Note: the PDK is modified. The flow below ran on ASAP7 with modified .lib files, in which the cells' delays, pin capacitances and power were randomly rescaled. The results are therefore not those of the original ASAP7. The other PDK files (.lef, .gds, wire RC) are unchanged.

**config.mk**
```make
export PLATFORM = asap7
export DESIGN_NAME = spi_reg_bridge
export DESIGN_NICKNAME = d
export VERILOG_FILES = /design/src/rtl/spi_reg_pkg.sv /design/src/rtl/led_blinker.sv /design/src/rtl/spi_reg_bridge.sv
export SDC_FILE = /design/constraint.sdc
export NUM_CORES = 1
export LEC_CHECK = 0
export BUFFER_PORTS_ARGS = -buffer_cell BUFx2_ASAP7_75t_R
export CAP_MARGIN = 20
export CELL_PAD_IN_SITES_DETAIL_PLACEMENT = 0
export CELL_PAD_IN_SITES_GLOBAL_PLACEMENT = 1
export CORE_MARGIN = 1
export CORE_UTILIZATION = 53
export CORNER = WC
export DETAILED_ROUTE_END_ITERATION = 12
export PLACE_DENSITY = 0.95
export SYNTH_ARGS = -nofsm -noshare
export SYNTH_HDL_FRONTEND = slang
export SYNTH_SLANG_ARGS = --single-unit
export WC_NLDM_LIB_FILES = /design/modified/asap7sc7p5t_AO_RVT_SS_nldm_211120.lib /design/modified/asap7sc7p5t_INVBUF_RVT_SS_nldm_220122.lib /design/modified/asap7sc7p5t_OA_RVT_SS_nldm_211120.lib /design/modified/asap7sc7p5t_SIMPLE_RVT_SS_nldm_211120.lib /design/modified/asap7sc7p5t_SEQ_RVT_SS_nldm_220123.lib
```
**constraint.sdc**
```tcl
# times in ps, capacitances in fF
create_clock -name i_clk -period 820 [get_ports i_clk]
set_clock_uncertainty 10 [all_clocks]
set_input_delay 41 -clock i_clk [delete_from_list [all_inputs] [get_ports i_clk]]
set_output_delay 41 -clock i_clk [all_outputs]
set_load 2 [all_outputs]
```
**src/rtl/spi_reg_pkg.sv**
```systemverilog
// Shared definitions for the SPI register bridge: register map, CTRL bits,
// command-decoder state encoding and the default ID value.
package spi_reg_pkg;

  localparam int unsigned ADDR_W = 3;
  localparam int unsigned DATA_W = 8;

  localparam logic [ADDR_W-1:0] ADDR_ID        = 3'd0;
  localparam logic [ADDR_W-1:0] ADDR_CTRL      = 3'd1;
  localparam logic [ADDR_W-1:0] ADDR_BLINK_DIV = 3'd2;
  localparam logic [ADDR_W-1:0] ADDR_STATUS    = 3'd3;
  localparam logic [ADDR_W-1:0] ADDR_SCRATCH0  = 3'd4;
  localparam logic [ADDR_W-1:0] ADDR_SCRATCH1  = 3'd5;
  localparam logic [ADDR_W-1:0] ADDR_SCRATCH2  = 3'd6;
  localparam logic [ADDR_W-1:0] ADDR_SCRATCH3  = 3'd7;

  localparam int unsigned CTRL_LED_ON   = 0;
  localparam int unsigned CTRL_BLINK_EN = 1;
  localparam int unsigned CTRL_W        = 2;

  localparam logic [DATA_W-1:0] ID_VALUE_DEFAULT = 8'hA5;

  typedef enum logic [1:0] {
    ST_IDLE = 2'd0,
    ST_CMD  = 2'd1,
    ST_DATA = 2'd2
  } state_e;

endpackage

```
**src/rtl/led_blinker.sv**
```systemverilog
// LED driver: steady level from led_on, or a toggle every
// (div+1) * 2^PRESCALE_W clocks while blinking is enabled.
module led_blinker
  import spi_reg_pkg::*;
#(
  parameter int unsigned PRESCALE_W = 16
) (
  input  logic              clk_i,
  input  logic              rst_ni,
  input  logic              led_on_i,
  input  logic              blink_en_i,
  input  logic [DATA_W-1:0] div_i,
  input  logic              div_restart_i,
  output logic              led_o,
  output logic              phase_o
);

  logic [PRESCALE_W-1:0] pre_q;
  logic [DATA_W-1:0]     cnt_q;
  logic                  led_q;
  logic                  phase_q;

  // Prescaler/divider chain; counters idle at zero whenever blinking is off.
  always_ff @(posedge clk_i) begin
    if (!rst_ni) begin
      pre_q   <= '0;
      cnt_q   <= '0;
      led_q   <= 1'b0;
      phase_q <= 1'b0;
    end else if (!blink_en_i) begin
      pre_q   <= '0;
      cnt_q   <= '0;
      led_q   <= led_on_i;
      phase_q <= 1'b0;
    end else if (div_restart_i) begin
      pre_q <= '0;
      cnt_q <= '0;
    end else begin
      pre_q <= pre_q + PRESCALE_W'(1);
      if (pre_q == '1) begin
        if (cnt_q == div_i) begin
          cnt_q   <= '0;
          led_q   <= ~led_q;
          phase_q <= ~phase_q;
        end else begin
          cnt_q <= cnt_q + DATA_W'(1);
        end
      end
    end
  end

  assign led_o   = led_q;
  assign phase_o = phase_q;

endmodule

```
**src/rtl/spi_reg_bridge.sv**
```systemverilog
// SPI byte-stream command decoder and 8-entry register file.
// Optional build macro SPI_REG_BRIDGE_ERRCNT_EN turns register 4 into a
// read-only saturating count of aborted frames.
module spi_reg_bridge
  import spi_reg_pkg::*;
#(
  parameter logic [7:0]  ID_VALUE   = ID_VALUE_DEFAULT,
  parameter int unsigned PRESCALE_W = 16
) (
  input  logic       i_clk,
  input  logic       i_rst_n,
  input  logic       i_frame_active,
  input  logic       i_rx_valid,
  input  logic [7:0] i_rx_data,
  output logic [7:0] o_tx_data,
  output logic       o_led,
  output logic       o_frame_done
);

`ifdef SPI_REG_BRIDGE_ERRCNT_EN
  localparam bit ERRCNT_EN = 1'b1;
`else
  localparam bit ERRCNT_EN = 1'b0;
`endif

  state_e              state_q;
  logic                frame_prev_q;
  logic                dir_wr_q;
  logic [ADDR_W-1:0]   addr_q;
  logic [DATA_W-1:0]   tx_q;
  logic                done_q;
  logic [3:0]          frame_cnt_q;
  logic [CTRL_W-1:0]   ctrl_q;
  logic [DATA_W-1:0]   div_q;
  logic [DATA_W-1:0]   scratch_q [4];
  logic                blink_phase;

  logic                frame_end_c;
  logic                wr_en_c;
  logic                div_wr_c;
  logic [ADDR_W-1:0]   rd_addr_c;
  logic [DATA_W-1:0]   rd_data_c;
  logic [DATA_W-1:0]   status_c;

`ifdef SPI_REG_BRIDGE_ERRCNT_EN
  logic [DATA_W-1:0]   errcnt_q;
  logic                data_seen_q;
  logic                abort_c;
`endif

  // Frame bookkeeping and write strobes shared by the FSM and register file.
  always_comb begin
    frame_end_c = (state_q != ST_IDLE) && !i_frame_active;
    wr_en_c     = (state_q == ST_DATA) && i_rx_valid && dir_wr_q;
    div_wr_c    = wr_en_c && (addr_q == ADDR_BLINK_DIV);
    rd_addr_c   = (state_q == ST_CMD) ? i_rx_data[ADDR_W-1:0] : addr_q;
    status_c    = {frame_cnt_q, 2'b00, blink_phase, o_led};
  end

  // Register read mux; reflects the values before any write this cycle.
  always_comb begin
    rd_data_c = '0;
    case (rd_addr_c)
      ADDR_ID:        rd_data_c = ID_VALUE;
      ADDR_CTRL:      rd_data_c = DATA_W'(ctrl_q);
      ADDR_BLINK_DIV: rd_data_c = div_q;
      ADDR_STATUS:    rd_data_c = status_c;
`ifdef SPI_REG_BRIDGE_ERRCNT_EN
      ADDR_SCRATCH0:  rd_data_c = errcnt_q;
`else
      ADDR_SCRATCH0:  rd_data_c = scratch_q[rd_addr_c[1:0]];
`endif
      ADDR_SCRATCH1,
      ADDR_SCRATCH2,
      ADDR_SCRATCH3:  rd_data_c = scratch_q[rd_addr_c[1:0]];
      default:        rd_data_c = '0;
    endcase
  end

  // Command decoder: frame edge detect, command latch, auto-increment, tx byte.
  always_ff @(posedge i_clk) begin
    if (!i_rst_n) begin
      state_q      <= ST_IDLE;
      frame_prev_q <= 1'b1;
      dir_wr_q     <= 1'b0;
      addr_q       <= '0;
      tx_q         <= '0;
      done_q       <= 1'b0;
      frame_cnt_q  <= '0;
    end else begin
      frame_prev_q <= i_frame_active;
      done_q       <= 1'b0;
      case (state_q)
        ST_IDLE: begin
          if (i_frame_active && !frame_prev_q) begin
            state_q <= ST_CMD;
            tx_q    <= status_c;
          end
        end
        ST_CMD: begin
          if (i_rx_valid) begin
            state_q  <= ST_DATA;
            dir_wr_q <= i_rx_data[7];
            if (i_rx_data[7]) begin
              addr_q <= i_rx_data[ADDR_W-1:0];
            end else begin
              addr_q <= i_rx_data[ADDR_W-1:0] + ADDR_W'(1);
              tx_q   <= rd_data_c;
            end
          end
        end
        ST_DATA: begin
          if (i_rx_valid) begin
            addr_q <= addr_q + ADDR_W'(1);
            if (!dir_wr_q) begin
              tx_q <= rd_data_c;
            end
          end
        end
        default: state_q <= ST_IDLE;
      endcase
      // A byte arriving with the frame end is handled above before leaving.
      if (frame_end_c) begin
        state_q     <= ST_IDLE;
        done_q      <= 1'b1;
        frame_cnt_q <= frame_cnt_q + 4'd1;
      end
    end
  end

  // Writable registers; read-only addresses silently drop writes.
  always_ff @(posedge i_clk) begin
    if (!i_rst_n) begin
      ctrl_q <= '0;
      div_q  <= '0;
      for (int i = 0; i < 4; i++) begin
        scratch_q[i] <= '0;
      end
    end else if (wr_en_c) begin
      case (addr_q)
        ADDR_CTRL:      ctrl_q <= i_rx_data[CTRL_W-1:0];
        ADDR_BLINK_DIV: div_q  <= i_rx_data;
        default: begin
          if (addr_q[2] && !(ERRCNT_EN && (addr_q == ADDR_SCRATCH0))) begin
            scratch_q[addr_q[1:0]] <= i_rx_data;
          end
        end
      endcase
    end
  end

`ifdef SPI_REG_BRIDGE_ERRCNT_EN
  // Abort: frame closed with no command byte, or a write command with no data.
  always_comb begin
    abort_c = frame_end_c &&
              (((state_q == ST_CMD) && (!i_rx_valid || i_rx_data[7])) ||
               ((state_q == ST_DATA) && dir_wr_q && !data_seen_q && !i_rx_valid));
  end

  // Saturating abort counter plus the "write data seen" flag it relies on.
  always_ff @(posedge i_clk) begin
    if (!i_rst_n) begin
      errcnt_q    <= '0;
      data_seen_q <= 1'b0;
    end else begin
      if (abort_c && (errcnt_q != 8'hFF)) begin
        errcnt_q <= errcnt_q + DATA_W'(1);
      end
      if (state_q == ST_CMD) begin
        data_seen_q <= 1'b0;
      end else if (wr_en_c) begin
        data_seen_q <= 1'b1;
      end
    end
  end
`endif

  led_blinker #(
    .PRESCALE_W (PRESCALE_W)
  ) u_blinker (
    .clk_i         (i_clk),
    .rst_ni        (i_rst_n),
    .led_on_i      (ctrl_q[CTRL_LED_ON]),
    .blink_en_i    (ctrl_q[CTRL_BLINK_EN]),
    .div_i         (div_q),
    .div_restart_i (div_wr_c),
    .led_o         (o_led),
    .phase_o       (blink_phase)
  );

  assign o_tx_data    = tx_q;
  assign o_frame_done = done_q;

endmodule

```
**asap7_excerpts/config.mk**
```make
# Excerpt of asap7/config.mk
# A value set with ?= is a default, which the design's own settings replace.
export DONT_USE_CELLS          = *x1p*_ASAP7* *xp*_ASAP7*
export DONT_USE_CELLS          += SDF* ICG*
export IO_PLACER_H             ?= M4
export IO_PLACER_V             ?= M5
export PLACE_DENSITY ?= 0.60
export MIN_ROUTING_LAYER       ?= M2
export MIN_CLK_ROUTING_LAYER   ?= M4
export MAX_ROUTING_LAYER       ?= M7
```
**asap7_excerpts/tech.lef**
```lef
# Excerpt of asap7/lef/asap7_tech_1x_201209.lef
LAYER M2
  TYPE ROUTING ;
  DIRECTION HORIZONTAL ;
  WIDTH 0.018 ;
  PITCH 0.045 0.036 ;
END M2
LAYER M3
  TYPE ROUTING ;
  DIRECTION VERTICAL ;
  PITCH 0.036 ;
  WIDTH 0.018 ;
END M3
LAYER M4
  TYPE ROUTING ;
  DIRECTION HORIZONTAL ;
  PITCH 0.048 ;
  WIDTH 0.024 ;
END M4
LAYER M5
  TYPE ROUTING ;
  DIRECTION VERTICAL ;
  PITCH 0.048 ;
  WIDTH 0.024 ;
END M5
LAYER M6
  TYPE ROUTING ;
  DIRECTION HORIZONTAL ;
  PITCH 0.064 ;
  WIDTH 0.032 ;
END M6
LAYER M7
  TYPE ROUTING ;
  DIRECTION VERTICAL ;
  PITCH 0.064 ;
  WIDTH 0.032 ;
  TYPE ROUTING ;
  DIRECTION VERTICAL ;
END M7
# Excerpt of asap7/lef/asap7sc7p5t_28_R_1x_220121a.lef
SITE asap7sc7p5t
  CLASS CORE ;
  SIZE 0.054 BY 0.270 ;
END asap7sc7p5t
```
**asap7_excerpts/setRC.tcl**
```tcl
# Excerpt of asap7/setRC.tcl
# Resistance in kohm and capacitance in fF, per um of wire. Final timing uses extracted values instead.
set_layer_rc -layer M2 -resistance 4.62311E-02 -capacitance 1.84542E-01
set_layer_rc -layer M3 -resistance 3.63251E-02 -capacitance 1.53955E-01
set_layer_rc -layer M4 -resistance 2.03083E-02 -capacitance 1.89434E-01
set_layer_rc -layer M5 -resistance 1.93005E-02 -capacitance 1.71593E-01
set_layer_rc -layer M6 -resistance 1.18619E-02 -capacitance 1.76146E-01
set_layer_rc -layer M7 -resistance 1.25311E-02 -capacitance 1.47030E-01
set_wire_rc -signal -resistance 3.23151E-02 -capacitance 1.73323E-01
set_wire_rc -clock -resistance 5.13971E-02 -capacitance 1.44549E-01
```
**asap7_excerpts/modified/cells.lib**
```liberty
/* Modified .lib (not the original ASAP7 values) */
/* An excerpt, not the whole library; the values are the modified ones that the flow read. It holds,
   for a selection of cell families, the type with the most instances after synthesis of the first
   run. Some cells of the worst setup path after layout of the first run are included. Some of that
   path's arcs have their delay table, with only the index points near the path's slews and loads.
   Where several tables fit an arc's edges, the slowest sets its delay; tables that set no delay on
   this path are left out. The other tables are samples, cut to their first index points. All files
   have the units and conditions of the first. Everything else is left out. */
/* /design/modified/asap7sc7p5t_AO_RVT_SS_nldm_211120.lib (modified) */
library (asap7sc7p5t_AO_RVT_SS_nldm_211120) {
  delay_model : table_lookup;
  capacitive_load_unit (1,ff);
  leakage_power_unit : "1pW";
  time_unit : "1ps";
  voltage_unit : "1V";
  nom_voltage : 0.63;
  lu_table_template (delay_template_7x7_x1) {
    variable_1 : input_net_transition;
    variable_2 : total_output_net_capacitance;
  }
  cell (AO21x1_ASAP7_75t_R) {
    area : 0.08748;
    leakage_power () {
      value : 1196.68;
    }
    pin (Y) {
      direction : output;
      function : "(A1 * A2) + (B)";
      timing () {
        related_pin : "A1";
        timing_sense : positive_unate;
        timing_type : combinational;
        cell_rise (delay_template_7x7_x1) {
          index_1 ("5, 10");
          index_2 ("0.72, 1.44, 2.88");
          values ( \
            "24.5304, 29.7503, 39.3674", \
            "25.7857, 31.0087, 40.6244" \
          );
        }
      }
    }
    pin (A1) {
      direction : input;
      capacitance : 0.529941;
    }
    pin (A2) {
      direction : input;
      capacitance : 0.5441;
    }
    pin (B) {
      direction : input;
      capacitance : 0.545015;
    }
  }
}
/* /design/modified/asap7sc7p5t_INVBUF_RVT_SS_nldm_220122.lib (modified) */
library (asap7sc7p5t_INVBUF_RVT_SS_nldm_211120) {
  lu_table_template (delay_template_7x7_x1) {
    variable_1 : input_net_transition;
    variable_2 : total_output_net_capacitance;
  }
  cell (BUFx2_ASAP7_75t_R) {
    area : 0.0729;
    leakage_power () {
      value : 1640.73;
    }
    pin (Y) {
      direction : output;
      function : "A";
    }
    pin (A) {
      direction : input;
      capacitance : 0.460915;
    }
  }
  cell (BUFx3_ASAP7_75t_R) {
    area : 0.08748;
    pin (Y) {
      direction : output;
      function : "A";
      timing () {
        related_pin : "A";
        timing_sense : positive_unate;
        timing_type : combinational;
        cell_fall (delay_template_7x7_x1) {
          index_1 ("40, 80");
          index_2 ("2.88, 5.76, 11.52, 23.04");
          values ( \
            "39.9993, 45.6179, 55.5145, 74.1461", \
            "50.8074, 56.6721, 66.7898, 85.5303" \
          );
        }
      }
    }
    pin (A) {
      direction : input;
      capacitance : 0.534813;
    }
  }
  cell (INVx1_ASAP7_75t_R) {
    area : 0.04374;
    leakage_power () {
      value : 318.221;
    }
    pin (Y) {
      direction : output;
      function : "!A";
      timing () {
        related_pin : "A";
        timing_sense : negative_unate;
        timing_type : combinational;
        cell_rise (delay_template_7x7_x1) {
          index_1 ("5, 10");
          index_2 ("0.72, 1.44");
          values ( \
            "13.3143, 19.5952", \
            "15.6854, 22.0096" \
          );
        }
      }
    }
    pin (A) {
      direction : input;
      capacitance : 0.532465;
    }
  }
}
/* /design/modified/asap7sc7p5t_OA_RVT_SS_nldm_211120.lib (modified) */
library (asap7sc7p5t_OA_RVT_SS_nldm_211120) {
  lu_table_template (delay_template_7x7_x1) {
    variable_1 : input_net_transition;
    variable_2 : total_output_net_capacitance;
  }
  cell (OA211x2_ASAP7_75t_R) {
    area : 0.11664;
    leakage_power () {
      value : 1436.62;
    }
    pin (Y) {
      direction : output;
      function : "(A1 * B * C) + (A2 * B * C)";
    }
    pin (A1) {
      direction : input;
      capacitance : 0.371065;
    }
    pin (A2) {
      direction : input;
      capacitance : 0.39475;
    }
    pin (B) {
      direction : input;
      capacitance : 0.299252;
    }
    pin (C) {
      direction : input;
      capacitance : 0.307628;
    }
  }
  cell (OA21x2_ASAP7_75t_R) {
    area : 0.10206;
    pin (Y) {
      direction : output;
      function : "(A1 * B) + (A2 * B)";
      timing () {
        related_pin : "B";
        timing_sense : positive_unate;
        timing_type : combinational;
        when : "(A1 * !A2)";
        cell_rise (delay_template_7x7_x1) {
          index_1 ("40, 80, 160, 320");
          index_2 ("2.88, 5.76, 11.52");
          values ( \
            "54.2539, 66.2098, 88.5737", \
            "64.1929, 76.3692, 98.8119", \
            "78.6966, 91.0862, 113.712", \
            "99.8645, 112.821, 135.726" \
          );
        }
      }
    }
    pin (A1) {
      direction : input;
      capacitance : 0.420664;
    }
    pin (A2) {
      direction : input;
      capacitance : 0.445198;
    }
    pin (B) {
      direction : input;
      capacitance : 0.435919;
    }
  }
}
/* /design/modified/asap7sc7p5t_SIMPLE_RVT_SS_nldm_211120.lib (modified) */
library (asap7sc7p5t_SIMPLE_RVT_SS_nldm_211120) {
  lu_table_template (delay_template_7x7_x1) {
    variable_1 : input_net_transition;
    variable_2 : total_output_net_capacitance;
  }
  power_lut_template (power_template_7x7_x1) {
    variable_1 : input_transition_time;
    variable_2 : total_output_net_capacitance;
  }
  cell (AND3x1_ASAP7_75t_R) {
    area : 0.08748;
    leakage_power () {
      value : 784.056;
    }
    pin (Y) {
      direction : output;
      function : "(A * B * C)";
      internal_power () {
        related_pin : "C";
        rise_power (power_template_7x7_x1) {
          index_1 ("5, 10, 20");
          index_2 ("0.72, 1.44, 2.88");
          values ( \
            "0.0686553, 0.0712066, 0.0738299", \
            "0.0670169, 0.0695115, 0.0721321", \
            "0.0647346, 0.0670712, 0.0696356" \
          );
        }
      }
    }
    pin (A) {
      direction : input;
      capacitance : 0.493801;
    }
    pin (B) {
      direction : input;
      capacitance : 0.46002;
    }
    pin (C) {
      direction : input;
      capacitance : 0.459309;
    }
  }
  cell (AND5x1_ASAP7_75t_R) {
    area : 0.11664;
    pin (Y) {
      direction : output;
      function : "(A * B * C * D * E)";
      timing () {
        related_pin : "D";
        timing_sense : positive_unate;
        timing_type : combinational;
        cell_fall (delay_template_7x7_x1) {
          index_1 ("20, 40, 80");
          index_2 ("5.76, 11.52");
          values ( \
            "87.9641, 127.425", \
            "98.2559, 137.71", \
            "115.961, 155.452" \
          );
        }
      }
    }
    pin (A) {
      direction : input;
      capacitance : 0.432922;
    }
    pin (B) {
      direction : input;
      capacitance : 0.389777;
    }
    pin (C) {
      direction : input;
      capacitance : 0.388586;
    }
    pin (D) {
      direction : input;
      capacitance : 0.388327;
    }
    pin (E) {
      direction : input;
      capacitance : 0.422545;
    }
  }
  cell (NAND2x1_ASAP7_75t_R) {
    area : 0.08748;
    leakage_power () {
      value : 815.92;
    }
    pin (Y) {
      direction : output;
      function : "(!A) + (!B)";
      internal_power () {
        related_pin : "B";
        rise_power (power_template_7x7_x1) {
          index_1 ("5, 10");
          index_2 ("0.72, 1.44, 2.88");
          values ( \
            "0.0805137, 0.083032, 0.084864", \
            "0.077207, 0.0803603, 0.0825443" \
          );
        }
      }
    }
    pin (A) {
      direction : input;
      capacitance : 0.998891;
    }
    pin (B) {
      direction : input;
      capacitance : 0.9984;
    }
  }
  cell (NAND2x2_ASAP7_75t_R) {
    area : 0.1458;
    pin (Y) {
      direction : output;
      function : "(!A) + (!B)";
      timing () {
        related_pin : "B";
        timing_sense : negative_unate;
        timing_type : combinational;
        cell_rise (delay_template_7x7_x1) {
          index_1 ("40, 80");
          index_2 ("5.76, 11.52, 23.04");
          values ( \
            "40.2745, 59.2313, 96.9407", \
            "53.9032, 74.5365, 112.076" \
          );
        }
      }
    }
    pin (A) {
      direction : input;
      capacitance : 1.93452;
    }
    pin (B) {
      direction : input;
      capacitance : 2.06383;
    }
  }
  cell (NOR2x1_ASAP7_75t_R) {
    area : 0.08748;
    leakage_power () {
      value : 608.639;
    }
    pin (Y) {
      direction : output;
      function : "(!A * !B)";
      timing () {
        related_pin : "A";
        timing_sense : negative_unate;
        timing_type : combinational;
        cell_rise (delay_template_7x7_x1) {
          index_1 ("5, 10, 20");
          index_2 ("0.72, 1.44");
          values ( \
            "14.7814, 19.7105", \
            "16.5114, 21.4771", \
            "19.5063, 24.5091" \
          );
        }
      }
    }
    pin (A) {
      direction : input;
      capacitance : 1.00602;
    }
    pin (B) {
      direction : input;
      capacitance : 1.02255;
    }
  }
  cell (OR3x1_ASAP7_75t_R) {
    area : 0.08748;
    leakage_power () {
      value : 1177.71;
    }
    pin (Y) {
      direction : output;
      function : "(A) + (B) + (C)";
      timing () {
        related_pin : "A";
        timing_sense : positive_unate;
        timing_type : combinational;
        cell_rise (delay_template_7x7_x1) {
          index_1 ("5, 10, 20");
          index_2 ("0.72, 1.44, 2.88");
          values ( \
            "18.8658, 23.6451, 32.8034", \
            "20.5761, 25.379, 34.5804", \
            "23.9869, 28.7643, 37.8611" \
          );
        }
      }
    }
    pin (A) {
      direction : input;
      capacitance : 0.494261;
    }
    pin (B) {
      direction : input;
      capacitance : 0.459813;
    }
    pin (C) {
      direction : input;
      capacitance : 0.460282;
    }
  }
  cell (XNOR2x2_ASAP7_75t_R) {
    area : 0.16038;
    leakage_power () {
      value : 1738.38;
    }
    pin (Y) {
      direction : output;
      function : "(A * B) + (!A * !B)";
      timing () {
        related_pin : "A";
        timing_sense : positive_unate;
        timing_type : combinational;
        when : "B";
        cell_rise (delay_template_7x7_x1) {
          index_1 ("5, 10");
          index_2 ("1.44, 2.88");
          values ( \
            "60.2624, 71.3839", \
            "62.7634, 73.8887" \
          );
        }
      }
    }
    pin (A) {
      direction : input;
      capacitance : 0.784906;
    }
    pin (B) {
      direction : input;
      capacitance : 0.747148;
    }
  }
}
/* /design/modified/asap7sc7p5t_SEQ_RVT_SS_nldm_220123.lib (modified) */
library (asap7sc7p5t_SEQ_RVT_SS_nldm_220123) {
  lu_table_template (delay_template_7x7) {
    variable_1 : input_net_transition;
    variable_2 : total_output_net_capacitance;
  }
  power_lut_template (passive_power_template_7x1) {
    variable_1 : input_transition_time;
  }
  cell (DFFHQNx1_ASAP7_75t_R) {
    area : 0.2916;
    leakage_power () {
      value : 2864.9;
    }
    pin (QN) {
      direction : output;
      function : "IQN";
      timing () {
        related_pin : "CLK";
        timing_sense : non_unate;
        timing_type : rising_edge;
        cell_fall (delay_template_7x7) {
          index_1 ("20, 40");
          index_2 ("2.88, 5.76");
          values ( \
            "108.209, 129.739", \
            "115.928, 137.461" \
          );
        }
      }
    }
    pin (CLK) {
      direction : input;
      capacitance : 0.401974;
      internal_power () {
        when : "(!D * !QN)";
        fall_power (passive_power_template_7x1) {
          index_1 ("5, 10");
          values ( \
            "0.442276, 0.440215" \
          );
        }
      }
    }
    pin (D) {
      direction : input;
      capacitance : 0.472253;
    }
    ff (IQN,IQNN) {
      clocked_on : "CLK";
      next_state : "!D";
    }
  }
}
```
(results with the modified .lib)
## After elaboration in Yosys (flattened, before gate mapping)

Memory sizes are Yosys's and may differ from the RTL's.
Cells that the tools add are included.

| storage, ports and cells | value |
|---|---|
| register bits after elaboration | 56 |
| RAM bits | 32 |
| output and inout bits | 10 |
| word-level logic and storage cells | 102 |
| memories kept | 1 |

Memory list:

| name | depth | bits a word | read ports | clocked after Yosys merged registers in | wr ports | line | RTL |
|---|---|---|---|---|---|---|---|
| scratch_q | 4 | 8 | 1 | 0 | 4 | spi_reg_bridge.sv:35 | `logic [DATA_W-1:0] scratch_q [4];` |

| operators by class | value |
|---|---|
| add/subtract/negate cells | 5 |
| eq/ne operators | 21 |
| muxes and demuxes | 30 |
| bitwise operators | 6 |
| reductions and logical operators | 26 |

Operators by type and width:

| kind | count |
|---|---|
| 8-bit two-way mux | 7 |
| 8-bit case mux with 5 select lines | 1 |
| 8-bit case mux with 3 select lines | 1 |
| 16-bit by 1-bit adder with 16-bit output (second input constant) | 1 |
| 16-bit == test (second input constant) | 1 |
| 3-bit == test (second input constant) | 4 |
| 1-bit two-way mux | 12 |
| 3-bit two-way mux | 4 |
| 2-bit != test (second input constant) | 6 |
| 3-bit AND reduction | 4 |
| 3-bit by 2-bit == test with 1-bit output (second input constant) | 3 |
| 8-bit by 1-bit adder with 8-bit output (second input constant) | 1 |
| 8-bit == test | 1 |
| 2-bit AND reduction | 4 |
| 8-bit OR reduction | 1 |
| 3-bit by 1-bit adder with 3-bit output (second input constant) | 2 |
| 3-bit by 1-bit == test with 1-bit output (second input constant) | 2 |
| 2-bit two-way mux | 3 |
| 1-bit inverter | 6 |
| 2-bit case mux with 3 select lines | 1 |
| 3-bit case mux with 2 select lines | 1 |
| 6-bit AND reduction | 1 |
| 1-bit logical AND | 5 |
| 4-bit by 1-bit adder with 4-bit output (second input constant) | 1 |
| 11 further kinds | 15 |

## Logic depth before layout (Yosys ltp)

Gate-level depths: netlist of the first run.

| depth | value |
|---|---|
| word-level depth | 8 |
| depth in mapped cells | 11 |

## By module

From an unflattened synthesis of the first run, not the netlist that was laid out.

| unflattened totals | value |
|---|---|
| cells, all modules | 559 |
| area total of the unflattened synthesis | 70.655 µm² |

By module, submodules not included:

| module | instances | cells an instance | area an instance (µm²) | seq. area each (µm²) |
|---|---|---|---|---|
| spi_reg_bridge | 1 | 422 | 52.109 | 18.079 |
| led_blinker | 1 | 137 | 18.546 | 7.582 |

## Worst setup path after synthesis of the first run

OpenSTA, ideal clock, no wires.

| timing path | value |
|---|---|
| path type | register to register |
| start | register u_blinker.cnt_q[3] |
| end | register u_blinker.phase_q (netlist: u_blinker.phase_o) |
| arrival time | 536.2 ps |
| slack | 240.0 ps |
| cell stages (with the launch flop) | 7 |
| path buffers | 0 |
| cells stage by stage | DFFHQNx1 > XNOR2x1 > AND4x1 > AND5x2 > AND3x4 > XNOR2x1 > AND3x2 |

| on the way | value |
|---|---|
| word-level cells in the longest chain between the ends | 2 |

RTL lines:

| element | line | RTL |
|---|---|---|
| start: declaration | led_blinker.sv:19 | `logic [DATA_W-1:0] cnt_q;` |
| start signal: assignment | led_blinker.sv:46 | `cnt_q <= cnt_q + DATA_W'(1);` |
| 8-bit == test | led_blinker.sv:41 | `if (cnt_q == div_i) begin` |
| 3-bit AND reduction (no line) | -- |  |
| end signal: assignment | led_blinker.sv:44 | `phase_q <= ~phase_q;` |
| end: declaration | led_blinker.sv:21 | `logic phase_q;` |

No other way between the ends.
A chain may end at the register's enable or synchronous reset.

## Final worst setup path of the first run

| timing path | value |
|---|---|
| start | register state_q[0] |
| end | register u_blinker.cnt_q[5] |

| on the way | value |
|---|---|
| word-level cells in the longest chain between the ends | 5 |

RTL lines:

| element | line | RTL |
|---|---|---|
| start: declaration | spi_reg_bridge.sv:26 | `state_e state_q;` |
| start signal: assignment | spi_reg_bridge.sv:83 | `state_q <= ST_IDLE;` |
| start signal: assignment | spi_reg_bridge.sv:96 | `state_q <= ST_CMD;` |
| start signal: assignment | spi_reg_bridge.sv:102 | `state_q <= ST_DATA;` |
| 2-bit == test | spi_reg_bridge.sv:54 | `wr_en_c = (state_q == ST_DATA) && i_rx_valid && dir_wr_q;` |
| 1-bit logical AND (2 in a row) | spi_reg_bridge.sv:54 |  |
| 1-bit logical AND | spi_reg_bridge.sv:55 | `div_wr_c = wr_en_c && (addr_q == ADDR_BLINK_DIV);` |
| 3-bit OR reduction (no line) | -- |  |

No other way between the ends.

## The excerpt's cells in the synthesized netlist of the first run

Instances and area:

| cell type | count | area (µm²) |
|---|---|---|
| DFFHQNx1 | 88 | 25.661 |
| AND3x1 | 57 | 4.986 |
| BUFx2 | 52 | 3.791 |
| NAND2x1 | 45 | 3.937 |
| INVx1 | 44 | 1.925 |
| AO21x1 | 36 | 3.149 |
| OA211x2 | 30 | 3.499 |
| OR3x1 | 28 | 2.449 |
| OA21x2 | 15 | 1.531 |
| XNOR2x2 | 9 | 1.443 |
| NOR2x1 | 4 | 0.350 |
| BUFx3 | 3 | 0.262 |
| AND5x1 | 2 | 0.233 |
| NAND2x2 | 1 | 0.146 |
| other types (26) | 118 | 14.288 |
| total | 532 | 67.651 |

## Cell delays on the worst setup path of the routed design of the first run

With extracted wires. A load is pins plus wire; the timer also models wire resistance, so a delay can differ from the table's value at that load.

| start of the path | value |
|---|---|
| path type | register to register |
| launch clock arrival | 91.8 ps |

Arc by arc:

| cell type | timing arc | edge in and out | wire delay to the input (ps) | slew at the input (ps) | output load (fF) | cell delay (ps) |
|---|---|---|---|---|---|---|
| DFFHQNx1 | CLK -> QN | rise -> fall | 0.0 | 36.5 | 4.07 | 123.3 |
| BUFx3 | A -> Y | fall -> fall | 0.4 | 77.2 | 5.91 | 55.8 |
| AND5x1 | D -> Y | fall -> fall | 1.0 | 29.7 | 4.08 | 81.2 |
| NAND2x2 | B -> Y | fall -> rise | 0.5 | 69.0 | 14.94 | 79.6 |
| AND3x2 | C -> Y | rise -> rise | 4.9 | 127.2 | 10.58 | 134.5 |
| OA21x2 | B -> Y | rise -> rise | 1.5 | 127.3 | 5.25 | 82.5 |
| AND3x1 | A -> Y | rise -> rise | 1.1 | 57.4 | 0.67 | 64.0 |

| end of the path | value |
|---|---|
| arrival time | 722.0 ps |
| required time | 876.5 ps |
| slack | 154.5 ps |

(results with the modified .lib)
==> impl_metrics.csv, run 1 <==
group,metric,value,unit
run_status,status,"finished clean",
die,ios,22,
worst_setup_path,path_max_fanout,18,
worst_setup_path,crit_start,"state_q[0]",
timing,slew_viol_final,0,
synthesis,synth_nets,544,
detailed_routing,vias,4684,
global_route,grt_pass1_vias,4233,
timing,slew_headroom,0.302,
worst_setup_path,cp_data_arrival_time,722,ps
clock_tree,ctsResizeCount,0,
detailed_routing,wl,1270,microns
pwr,peakVddDrop,1.25,mV
layout,stdcell_area,70.5,sq um
synthesis,netlist_area,67.7,sq um
timing,fin_setup_tns,0,ps
worst_setup_path,r2r_cells,6,
synthesis,synth-compound-area-share,0.216,
die,rows,41,
min_path,hold-path-cell-count,3,
timing,hold_viol_final,0,
synthesis,synth_comb_area_leader,"simple AND/OR/NAND/NOR gates",
synthesis,synth_ff_type,"DFFHQNx1",
layout,syn_to_final_growth,4.16,%
clock_tree,cts_max_level,3,
timing,fin_crit_sh,0.812,
detailed_routing,drtAntennaViolNets,0,
die,dieArea,177,sq um
synthesis,netlist_top_cells_area,"DFFHQNx1 (38%), AND3x1 (7.4%), NAND2x1 (5.8%)",
layout,nets,541,
clock_tree,clock_tree.root_cell,"BUFx4",
worst_setup_path,slowest_delay,135,ps
clock_tree,path_clk_slew,37,ps
global_route,grtUsageTotal,0.0897,
global_route,grt_start_max_net_pins,56,
detailed_routing,viasPerCell,7.62,
die,coreArea,124,sq um
timing,fin_crit,665,ps
detailed_routing,drt_iter0_markers,194,
detailed_routing,wl_m2,502,microns
worst_setup_path,cpMaxStageDelayCell,"AND3x2",
timing,tightest_slew,223,ps
min_path,hp-class,"in2reg",
worst_setup_path,required,877,ps
synthesis,async_flop_share,0,
worst_setup_path,crit_path_end_kind,"flip-flop",
timing,setup_ws,155,ps
clock_tree,cts_made_buffers,9,
timing,rsz0062_at_grt,"no",
synthesis,synth_top_area_frac,0.379,
detailed_routing,wl_m3,599,microns
synthesis,synth_adder_area_share,0,
worst_setup_path,worstReg2RegStart,"state_q[0]",
worst_setup_path,timing.rr.end,"u_blinker.cnt_q[5]",
synthesis,synth-seq-cells,88,
worst_setup_path,cp-start-kind,"flip-flop",
global_route,grt_overflow,0,
synthesis,synthTopCellsByCount,"DFFHQNx1 (88), AND3x1 (57), BUFx2 (52)",
synthesis,synth_warnings,1,
pwr,powerDensity,2260,nW/um^2
place,finalWeightedCongestion,0.587,
timing,finalSetupViolations,0,
place,numPortBuffers,21,
worst_setup_path,worst-setup-path-type,"reg2reg",
synthesis,synth_xor_xnor_area_share,0.0485,
clock_tree,clock_path_buffers,2,
synthesis,ys_seq_area_frac,0.379,
layout,drive_above_1_share,0.302,
place,dp_slack,172,ps
worst_setup_path,reg2reg_slack,155,ps
die,die_w,13.3,microns
synthesis,synth.largest_area_cell,"DFFHQNx1",
synthesis,synthSimpleGateAreaFrac,0.264,
global_route,grt_pass1_wl,2060,microns
synthesis,avgSynthCellArea,0.127,sq um
die,die_h,13.3,microns
flow_run,drv_cap,0,
detailed_routing,drc,0,
worst_setup_path,timing.critical_path.to,"u_blinker.cnt_q[5]",
synthesis,ys_types,40,
die,start_util,0.544,
synthesis,synth.most_common_cell,"DFFHQNx1",
worst_setup_path,path_cells,"BUFx3, AND5x1, NAND2x2, AND3x2, OA21x2, AND3x1",
timing,clock.fmax,1500,MHz
clock_tree,insertion_delay,92,ps
clock_tree,cts_tree,"done",
clock_tree,cts_setup_buffers,0,
detailed_routing,drtPass1Iterations,4,
pwr,p_leak,684,nW
place,place_hpwl,891,microns
detailed_routing,drt-wirelength-per-cell,2.06,microns
synthesis,syn_inst,532,
detailed_routing,routed-wl-m4,135,microns
clock_tree,cts.sinks,88,
place,dpl_cell_area,67.8,sq um
layout,antennaDiodeCount,0,
==> report_power, final <==
part,leakage [nW],internal (mW),switching [mW],total [mW]
Clock,18.1,0.0172,0.0311,0.0483
Sequential,201,0.0980,0.000352,0.0985
Combinational,464,0.00443,0.00752,0.0124
==> area by class of cell <==
class | instances | area (sq um)
multi-input combinational | 342 | 35.8
inverter | 45 | 1.98
timing repair buffer | 43 | 3.21
tap | 82 | 2.39
fill | 663 | 53.9
sequential | 88 | 25.7
clock inverter | 4 | 0.365
clock buffer | 11 | 1.11
==> stage by stage <==
stage	utilization	hold WS (ps)	power, mW	instances
global placement	0.545	77.0	0.114	583
floorplan	-	41.6	0.112	532
global route	0.567	0.0506	0.163	615
finish	0.567	4.33	0.159	615
detailed placement	0.545	77.4	0.114	583
CTS	0.566	1.18	0.160	614
==> repair_timing <==
item | 4_1_cts | 5_1_grt
hold buffers | 16 | 1
hold endpoints to repair | 23 | 1
setup endpoints to repair | 0 | 0
==> flip-flops by register name, summed over array words and instances (netlist names) <==
register	flops
scratch_q	32
u_blinker.pre_q	16
div_q	8
o_tx_data	8
u_blinker.cnt_q	8
frame_cnt_q	4
addr_q	3
ctrl_q	2
state_q	2
dir_wr_q	1
frame_prev_q	1
o_frame_done	1
u_blinker.led_o	1
u_blinker.phase_o	1
==> how the worst min path moves through the flow <==
stage | endpoint | startpoint
after floorplan | scratch_q[0][3] | i_rx_data[3]
final | scratch_q[1][2] | i_rx_data[2]
after detailed placement | scratch_q[1][6] | i_rx_data[6]
after global placement | scratch_q[1][6] | i_rx_data[6]
after CTS | scratch_q[1][7] | i_rx_data[7]
after global routing | scratch_q[1][2] | i_rx_data[2]
==> layout by cell type, fill, tap and decap left out, types with 6 or more instances in the layout <==
master,n
DFFHQNx1,88
AND3x1,57
NAND2x1,45
INVx1,44
BUFx2,39
AO21x1,36
OA211x2,30
OR3x1,28
AND2x2,21
OAI21x1,21
OA21x2,15
OR4x1,10
OR2x2,9
XNOR2x2,9
BUFx4,9
XOR2x2,6
==> layer usage <==
layer,vias to the layer above,global-route usage,share of wire
M7,-,0,0
M3,314,0.171,0.47
M1,1817,-,-
M4,30,0.0251,0.11
M2,2523,0.220,0.40
M6,0,0,0
M5,0,0.0253,0.025
==> critical path, delay by kind of cell (launching register included) <==
family                 cells  cell delay (ps)
buffers and inverters      1               56
flip-flops                 1              123
AO/OA/AOI/OAI              1               82
AND/OR/NAND/NOR            4              359
==> logic make-up after synthesis <==
logic type             after synthesis
AO/OA/AOI/OAI                      129
flip-flops                          88
AND/OR/NAND/NOR                    193
buffers and inverters              102
XOR/XNOR                            20
Power figures use the tool's default switching activity.
==> run 2: changes to the inputs <==
ABC_AREA = 1   (was default)
CORE_UTILIZATION = 45   (was 53)
PLACE_DENSITY = 0.89   (was 0.95)
clock period = 530 ps   (was 820 ps; I/O delays follow)
(results with the modified .lib)
==> run 2 against run 1 <==
  * Wire length shrank 2.0%
  * Final cell count up 7.5%
  * Clock power increased by 50%
==> impl_metrics.csv, run 2 <==
group,metric,value,unit
layout,syn_to_final_growth,5.72,%
synthesis,avgSynthCellArea,0.128,sq um
timing,whs,2.13,ps
clock_tree,cts_made_buffers,9,
global_route,grt_pass1_wl,2060,microns
place,dp.cells,638,
clock_tree,cts_max_level,3,
worst_setup_path,r2r_cells,9,
die,coreArea,151,sq um
die,die_h,14.5,microns
worst_setup_path,timing.rr.end,"o_tx_data[0]",
worst_setup_path,worstReg2RegStart,"state_q[1]",
die,dieArea,210,sq um
place,finalWeightedCongestion,0.572,
detailed_routing,drt_iter0_markers,121,
layout,largestRegisters,"scratch_q x32, u_blinker.pre_q x16",
die,rows,45,
detailed_routing,wl_m2,531,microns
synthesis,synth_ff_type,"DFFHQNx1",
timing,tightest_slew,178,ps
detailed_routing,wl,1240,microns
place,numPortBuffers,21,
layout,antennaDiodeCount,0,
place,dp_slack,35.5,ps
worst_setup_path,cp_data_arrival_time,558,ps
worst_setup_path,path_max_fanout,8,
timing,hold_viol_final,0,
clock_tree,path_clk_slew,36,ps
global_route,grt_overflow,0,
timing,setup_ws,27.6,ps
synthesis,synth_top_area_frac,0.365,
die,start_util,0.466,
layout,stdcell_area,74.3,sq um
die,ios,22,
global_route,grt_start_max_net_pins,26,
global_route,grtUsageTotal,0.0762,
detailed_routing,vias,4519,
detailed_routing,wl_m3,610,microns
detailed_routing,drtPass1Iterations,4,
run_status,status,"finished clean",
place,dpl_cell_area,72.3,sq um
worst_setup_path,slowest_delay,89,ps
die,die_w,14.5,microns
place,place_hpwl,984,microns
worst_setup_path,crit_start,"state_q[1]",
synthesis,synth.largest_area_cell,"DFFHQNx1",
timing,clock.fmax,1990,MHz
flow_run,drv_cap,0,
worst_setup_path,reg2reg_slack,28,ps
pwr,fin_total_pwr,0.255,mW
clock_tree,clock_tree.root_cell,"BUFx4",
pwr,powerDensity,3430,nW/um^2
pwr,peakVddDrop,1.05,mV
layout,nets,579,
layout,largest_register,"scratch_q",
timing,fin_setup_tns,0,ps
clock_tree,ctsResizeCount,0,
layout,drive_above_1_share,0.198,
layout,utilization,0.493,
layout,final_cell_mix,"DFFHQNx1 (88), INVx1 (64), NOR2x1 (64)",
worst_setup_path,worst-setup-path-type,"reg2reg",
global_route,grt_pass1_vias,4301,
clock_tree,insertion_delay,93,ps
detailed_routing,routed-wl-m4,76,microns
layout,fin_cells,661,
synthesis,ys_seq_area_frac,0.365,
detailed_routing,drc,0,
synthesis,synthTopCellsByCount,"DFFHQNx1 (88), INVx1 (64), NOR2x1 (64)",
clock_tree,clock_path_buffers,2,
synthesis,async_flop_share,0,
synthesis,ys_types,36,
synthesis,netlist_area,70.3,sq um
layout,final_common_cell,"DFFHQNx1",
worst_setup_path,crit_path_end_kind,"flip-flop",
worst_setup_path,cpMaxStageDelayCell,"DFFHQNx1",
detailed_routing,drt-wirelength-per-cell,1.88,microns
synthesis,syn_inst,548,
detailed_routing,viasPerCell,6.84,
min_path,hp-class,"in2reg",
synthesis,synth.most_common_cell,"DFFHQNx1",
timing,slew_viol_final,0,
timing,fin_crit,502,ps
timing,fin_crit_sh,0.948,
worst_setup_path,timing.critical_path.to,"o_tx_data[0]",
worst_setup_path,path_cells,"BUFx3, INVx8, NOR2x2, NAND2x1, NAND2x2, INVx2, AO21x1, AOI22x1, AOI21x1",
pwr,p_leak,647,nW
synthesis,synth-seq-cells,88,
detailed_routing,highest_layer,"M5",
timing,finalSetupViolations,0,
clock_tree,cts_tree,"done",
timing,rsz0062_at_grt,"no",
layout,largest_reg_flops,32,
synthesis,netlist_top_cells_area,"DFFHQNx1 (36%), NOR2x1 (8.0%), OAI22x1 (7.7%)",
synthesis,synth_warnings,1,
synthesis,synth_nets,560,
worst_setup_path,cp-start-kind,"flip-flop",
detailed_routing,drtAntennaViolNets,0,
timing,slew_headroom,0.444,
worst_setup_path,required,586,ps
clock_tree,cts.sinks,88,
layout,fillerInstances,759,
==> run 2: cell types whose count changed in the layout (fill, tap and decap cells not counted), sizes merged, moves of 7 or more <==
cell   change
AND3      -49
NOR2      +64
INV       +33
AOI21     +34
OAI22     +33
NAND2      +7
OA211     -28
NAND3      +8
OR3       -10
OAI21      +9
AND2      -18
XNOR2     -13
==> run 2: power by group <==
| group | switching [mW] | internal (mW) |
|---|---|---|
| logic | 0.0201 | 0.00785 |
| clock network | 0.0481 | 0.0245 |
| registers | 0.000968 | 0.153 |
==> run 2: metal layers <==
layer	vias to the layer above	track usage
M7	-	0
M6	0	0
M5	0	0.0189
M4	30	0.0221
M3	158	0.149
M2	2485	0.181
M1	1846	-
==> run 2: final cells by class <==
| type | instances | area [sq um] | area share |
|---|---|---|---|
| sequential | 88 | 25.7 | 0.345 |
| multi-input combinational | 349 | 37.5 | 0.505 |
| clock inverter | 5 | 0.408 | 0.00549 |
| tap | 90 | 2.62 | 0.0353 |
| inverter | 77 | 3.83 | 0.0516 |
| clock buffer | 10 | 0.991 | 0.0133 |
| timing repair buffer | 42 | 3.31 | 0.0445 |
==> run 2: worst min path at each step <==
stage	startpoint	to	slack, ps	cells after the start
6_report	i_rx_data[6]	div_q[6]	2	3
5_1_grt	i_rx_data[6]	div_q[6]	2	3
4_1_cts	i_rx_data[6]	div_q[6]	0.5	3
3_5_place_dp	i_frame_active	frame_prev_q	66	2
3_3_place_gp	i_frame_active	frame_prev_q	66	2
2_1_floorplan	i_rx_data[3]	div_q[3]	34	2
==> run 2: critical path, delay by kind of cell (launching register included) <==
kind / cells / cell delay (ps)
AOI/OAI and AO/OA: 3 / 139
buffers and inverters: 3 / 135
and+or+nand+nor: 3 / 99
DFF: 1 / 89
==> run 2: logic make-up (layout without fill, tap and decap cells) <==
| group | Yosys count | after routing | share of synthesized area |
|---|---|---|---|
| simple gates | 174 | 174 | 0.241 |
| xor+xnor | 2 | 2 | 0.00456 |
| buf+inv | 111 | 134 | 0.102 |
| compound gates | 173 | 173 | 0.288 |
| flops | 88 | 88 | 0.365 |
==> run 2: what timing repair did <==
item / in CTS / in global routing
endpoints found under the hold margin: 19 / 0
setup buffers: 0 / 0
hold buffers: 8 / 0
==> run 3: changes to the inputs <==
PLACE_DENSITY = default   (was 0.89)
PLACE_DENSITY_LB_ADDON = 0.1   (was default)
(results with the modified .lib)
==> run 3 against run 2 <==
  * First-iteration DRC count decreased by 40%
  * Via count increased by 1.2%
  * Fmax decreased by 0.20%
  * Critical path depth decreased by 4
  * Worst hold slack improved by 5.4 ps
  * Count of clock-buffer cells in the layout unchanged
  * Final area increased by 0.98%
  * Sequential share of layout area decreased by 0.34 points
  * Final cell count increased by 0.61%
==> impl_metrics.csv, run 3 (synthesis results as in run 2) <==
group,metric,value,unit
timing,tightest_slew,191,ps
clock_tree,clock_tree.root_cell,"BUFx4",
layout,nets,582,
worst_setup_path,path_cells,"OR4x1, NOR2x2, NAND3x1, OAI21x1, NOR3x1",
worst_setup_path,slowest_delay,123,ps
clock_tree,clock_path_buffers,2,
clock_tree,insertion_delay,95,ps
clock_tree,cts_max_level,3,
clock_tree,path_clk_slew,41,ps
timing,finalSetupViolations,0,
timing,hold_viol_final,0,
die,die_h,14.5,microns
timing,setup_ws,26.6,ps
global_route,grt_pass1_wl,2170,microns
place,dp_slack,21.7,ps
layout,final_cell_mix,"DFFHQNx1 (88), INVx1 (64), NOR2x1 (64)",
layout,syn_to_final_growth,6.76,%
detailed_routing,drt-wirelength-per-cell,2.01,microns
timing,clock.fmax,1990,MHz
worst_setup_path,crit_family,"simple AND/OR/NAND/NOR gates",
layout,antennaDiodeCount,0,
die,ios,22,
min_path,hold-path-cell-count,4,
pwr,powerDensity,3560,nW/um^2
die,coreArea,151,sq um
run_status,status,"finished clean",
detailed_routing,drc,0,
detailed_routing,wl,1340,microns
worst_setup_path,crit_path_end_kind,"flip-flop",
place,dpl_cell_area,72.4,sq um
clock_tree,cts.sinks,88,
layout,fillerInstances,804,
global_route,grt_pass1_vias,4366,
detailed_routing,vias,4572,
timing,fin_setup_tns,0,ps
min_path,hold_path_end,"div_q[5]",
global_route,grtUsageTotal,0.0819,
global_route,grt_overflow,0,
timing,whs,7.52,ps
layout,drive_above_1_share,0.205,
die,rows,45,
place,numPortBuffers,21,
detailed_routing,drtAntennaViolNets,0,
pwr,peakVddDrop,1.27,mV
worst_setup_path,path_max_fanout,8,
layout,largest_register,"scratch_q",
worst_setup_path,reg2reg_slack,27,ps
worst_setup_path,crit_buf_inv,0,
clock_tree,cts_tree,"done",
place,place_hpwl,1050,microns
detailed_routing,drt_iter0_markers,72,
worst_setup_path,timing.rr.end,"u_blinker.cnt_q[2]",
min_path,hold_path_startpoint,"i_rx_data[5]",
layout,utilization,0.497,
worst_setup_path,cpMaxStageDelayCell,"DFFHQNx1",
timing,slew_headroom,0.403,
timing,fin_crit_sh,0.950,
worst_setup_path,required,606,ps
layout,multi_input_area,37.5,sq um
die,start_util,0.466,
place,dp.cells,639,
worst_setup_path,r2r_cells,5,
worst_setup_path,cp_data_arrival_time,579,ps
die,die_w,14.5,microns
layout,largest_reg_flops,32,
flow_run,drv_cap,0,
clock_tree,cts_made_buffers,9,
detailed_routing,drtPass1Iterations,4,
layout,register_area,25.7,sq um
layout,largestRegisters,"scratch_q x32, u_blinker.pre_q x16",
die,dieArea,210,sq um
pwr,fin_total_pwr,0.267,mW
pwr,p_leak,654,nW
worst_setup_path,cp-start-kind,"flip-flop",
timing,rsz0062_at_grt,"no",
layout,final_common_cell,"DFFHQNx1",
min_path,hp-class,"in2reg",
timing,slew_viol_final,0,
place,finalWeightedCongestion,0.588,
timing,fin_crit,503,ps
global_route,grt_start_max_net_pins,21,
worst_setup_path,worst-path-stages,5,
clock_tree,cts_setup_buffers,0,
worst_setup_path,worst-setup-path-type,"reg2reg",
layout,fin_cells,665,
layout,stdcell_area,75.1,sq um
worst_setup_path,worstReg2RegStart,"u_blinker.pre_q[0]",
detailed_routing,viasPerCell,6.88,
==> run 3: worst min-delay path, delay by kind of cell <==
kind                   cells  cell delay [ps]
buffers and inverters      3               88
AOI/OAI and AO/OA          1               23
==> run 3: final cells by class <==
type,count,area share
clock inverters,6,0.0109
flip-flops and latches,88,0.342
inverters,77,0.0511
multi-input cells,349,0.500
well taps,90,0.0350
clock buffers,10,0.0150
repair buffers,45,0.0464
==> run 3: worst max-delay path by stage <==
stage	startpoint	end	slack (ps)
2_1_floorplan	u_blinker.pre_q[0]	u_blinker.pre_q[12]	83
3_3_place_gp	state_q[0]	o_tx_data[0]	32
3_5_place_dp	state_q[0]	o_tx_data[0]	22
4_1_cts	state_q[0]	o_tx_data[0]	15
5_1_grt	state_q[0]	o_tx_data[5]	4
6_report	u_blinker.pre_q[0]	u_blinker.cnt_q[2]	27
==> run 3: metal layers <==
layer / wire length (microns) / global-route usage
M7: 0 / 0
M6: 0 / 0
M5: 32 / 0.0234
M4: 65 / 0.0209
M3: 683 / 0.169
M2: 556 / 0.183
==> run 3: repair_timing <==
| item | CTS | global route |
|---|---|---|
| endpoints found under the hold margin | 21 | 1 |
| hold buffers | 9 | 1 |
| resized for setup | 0 | 1 |
| setup endpoints to repair | 0 | 1 |
==> run 3: report_power, final <==
part	switching [mW]	internal, mW
combinational	0.0200	0.00793
clock	0.0546	0.0305
sequential	0.000856	0.153
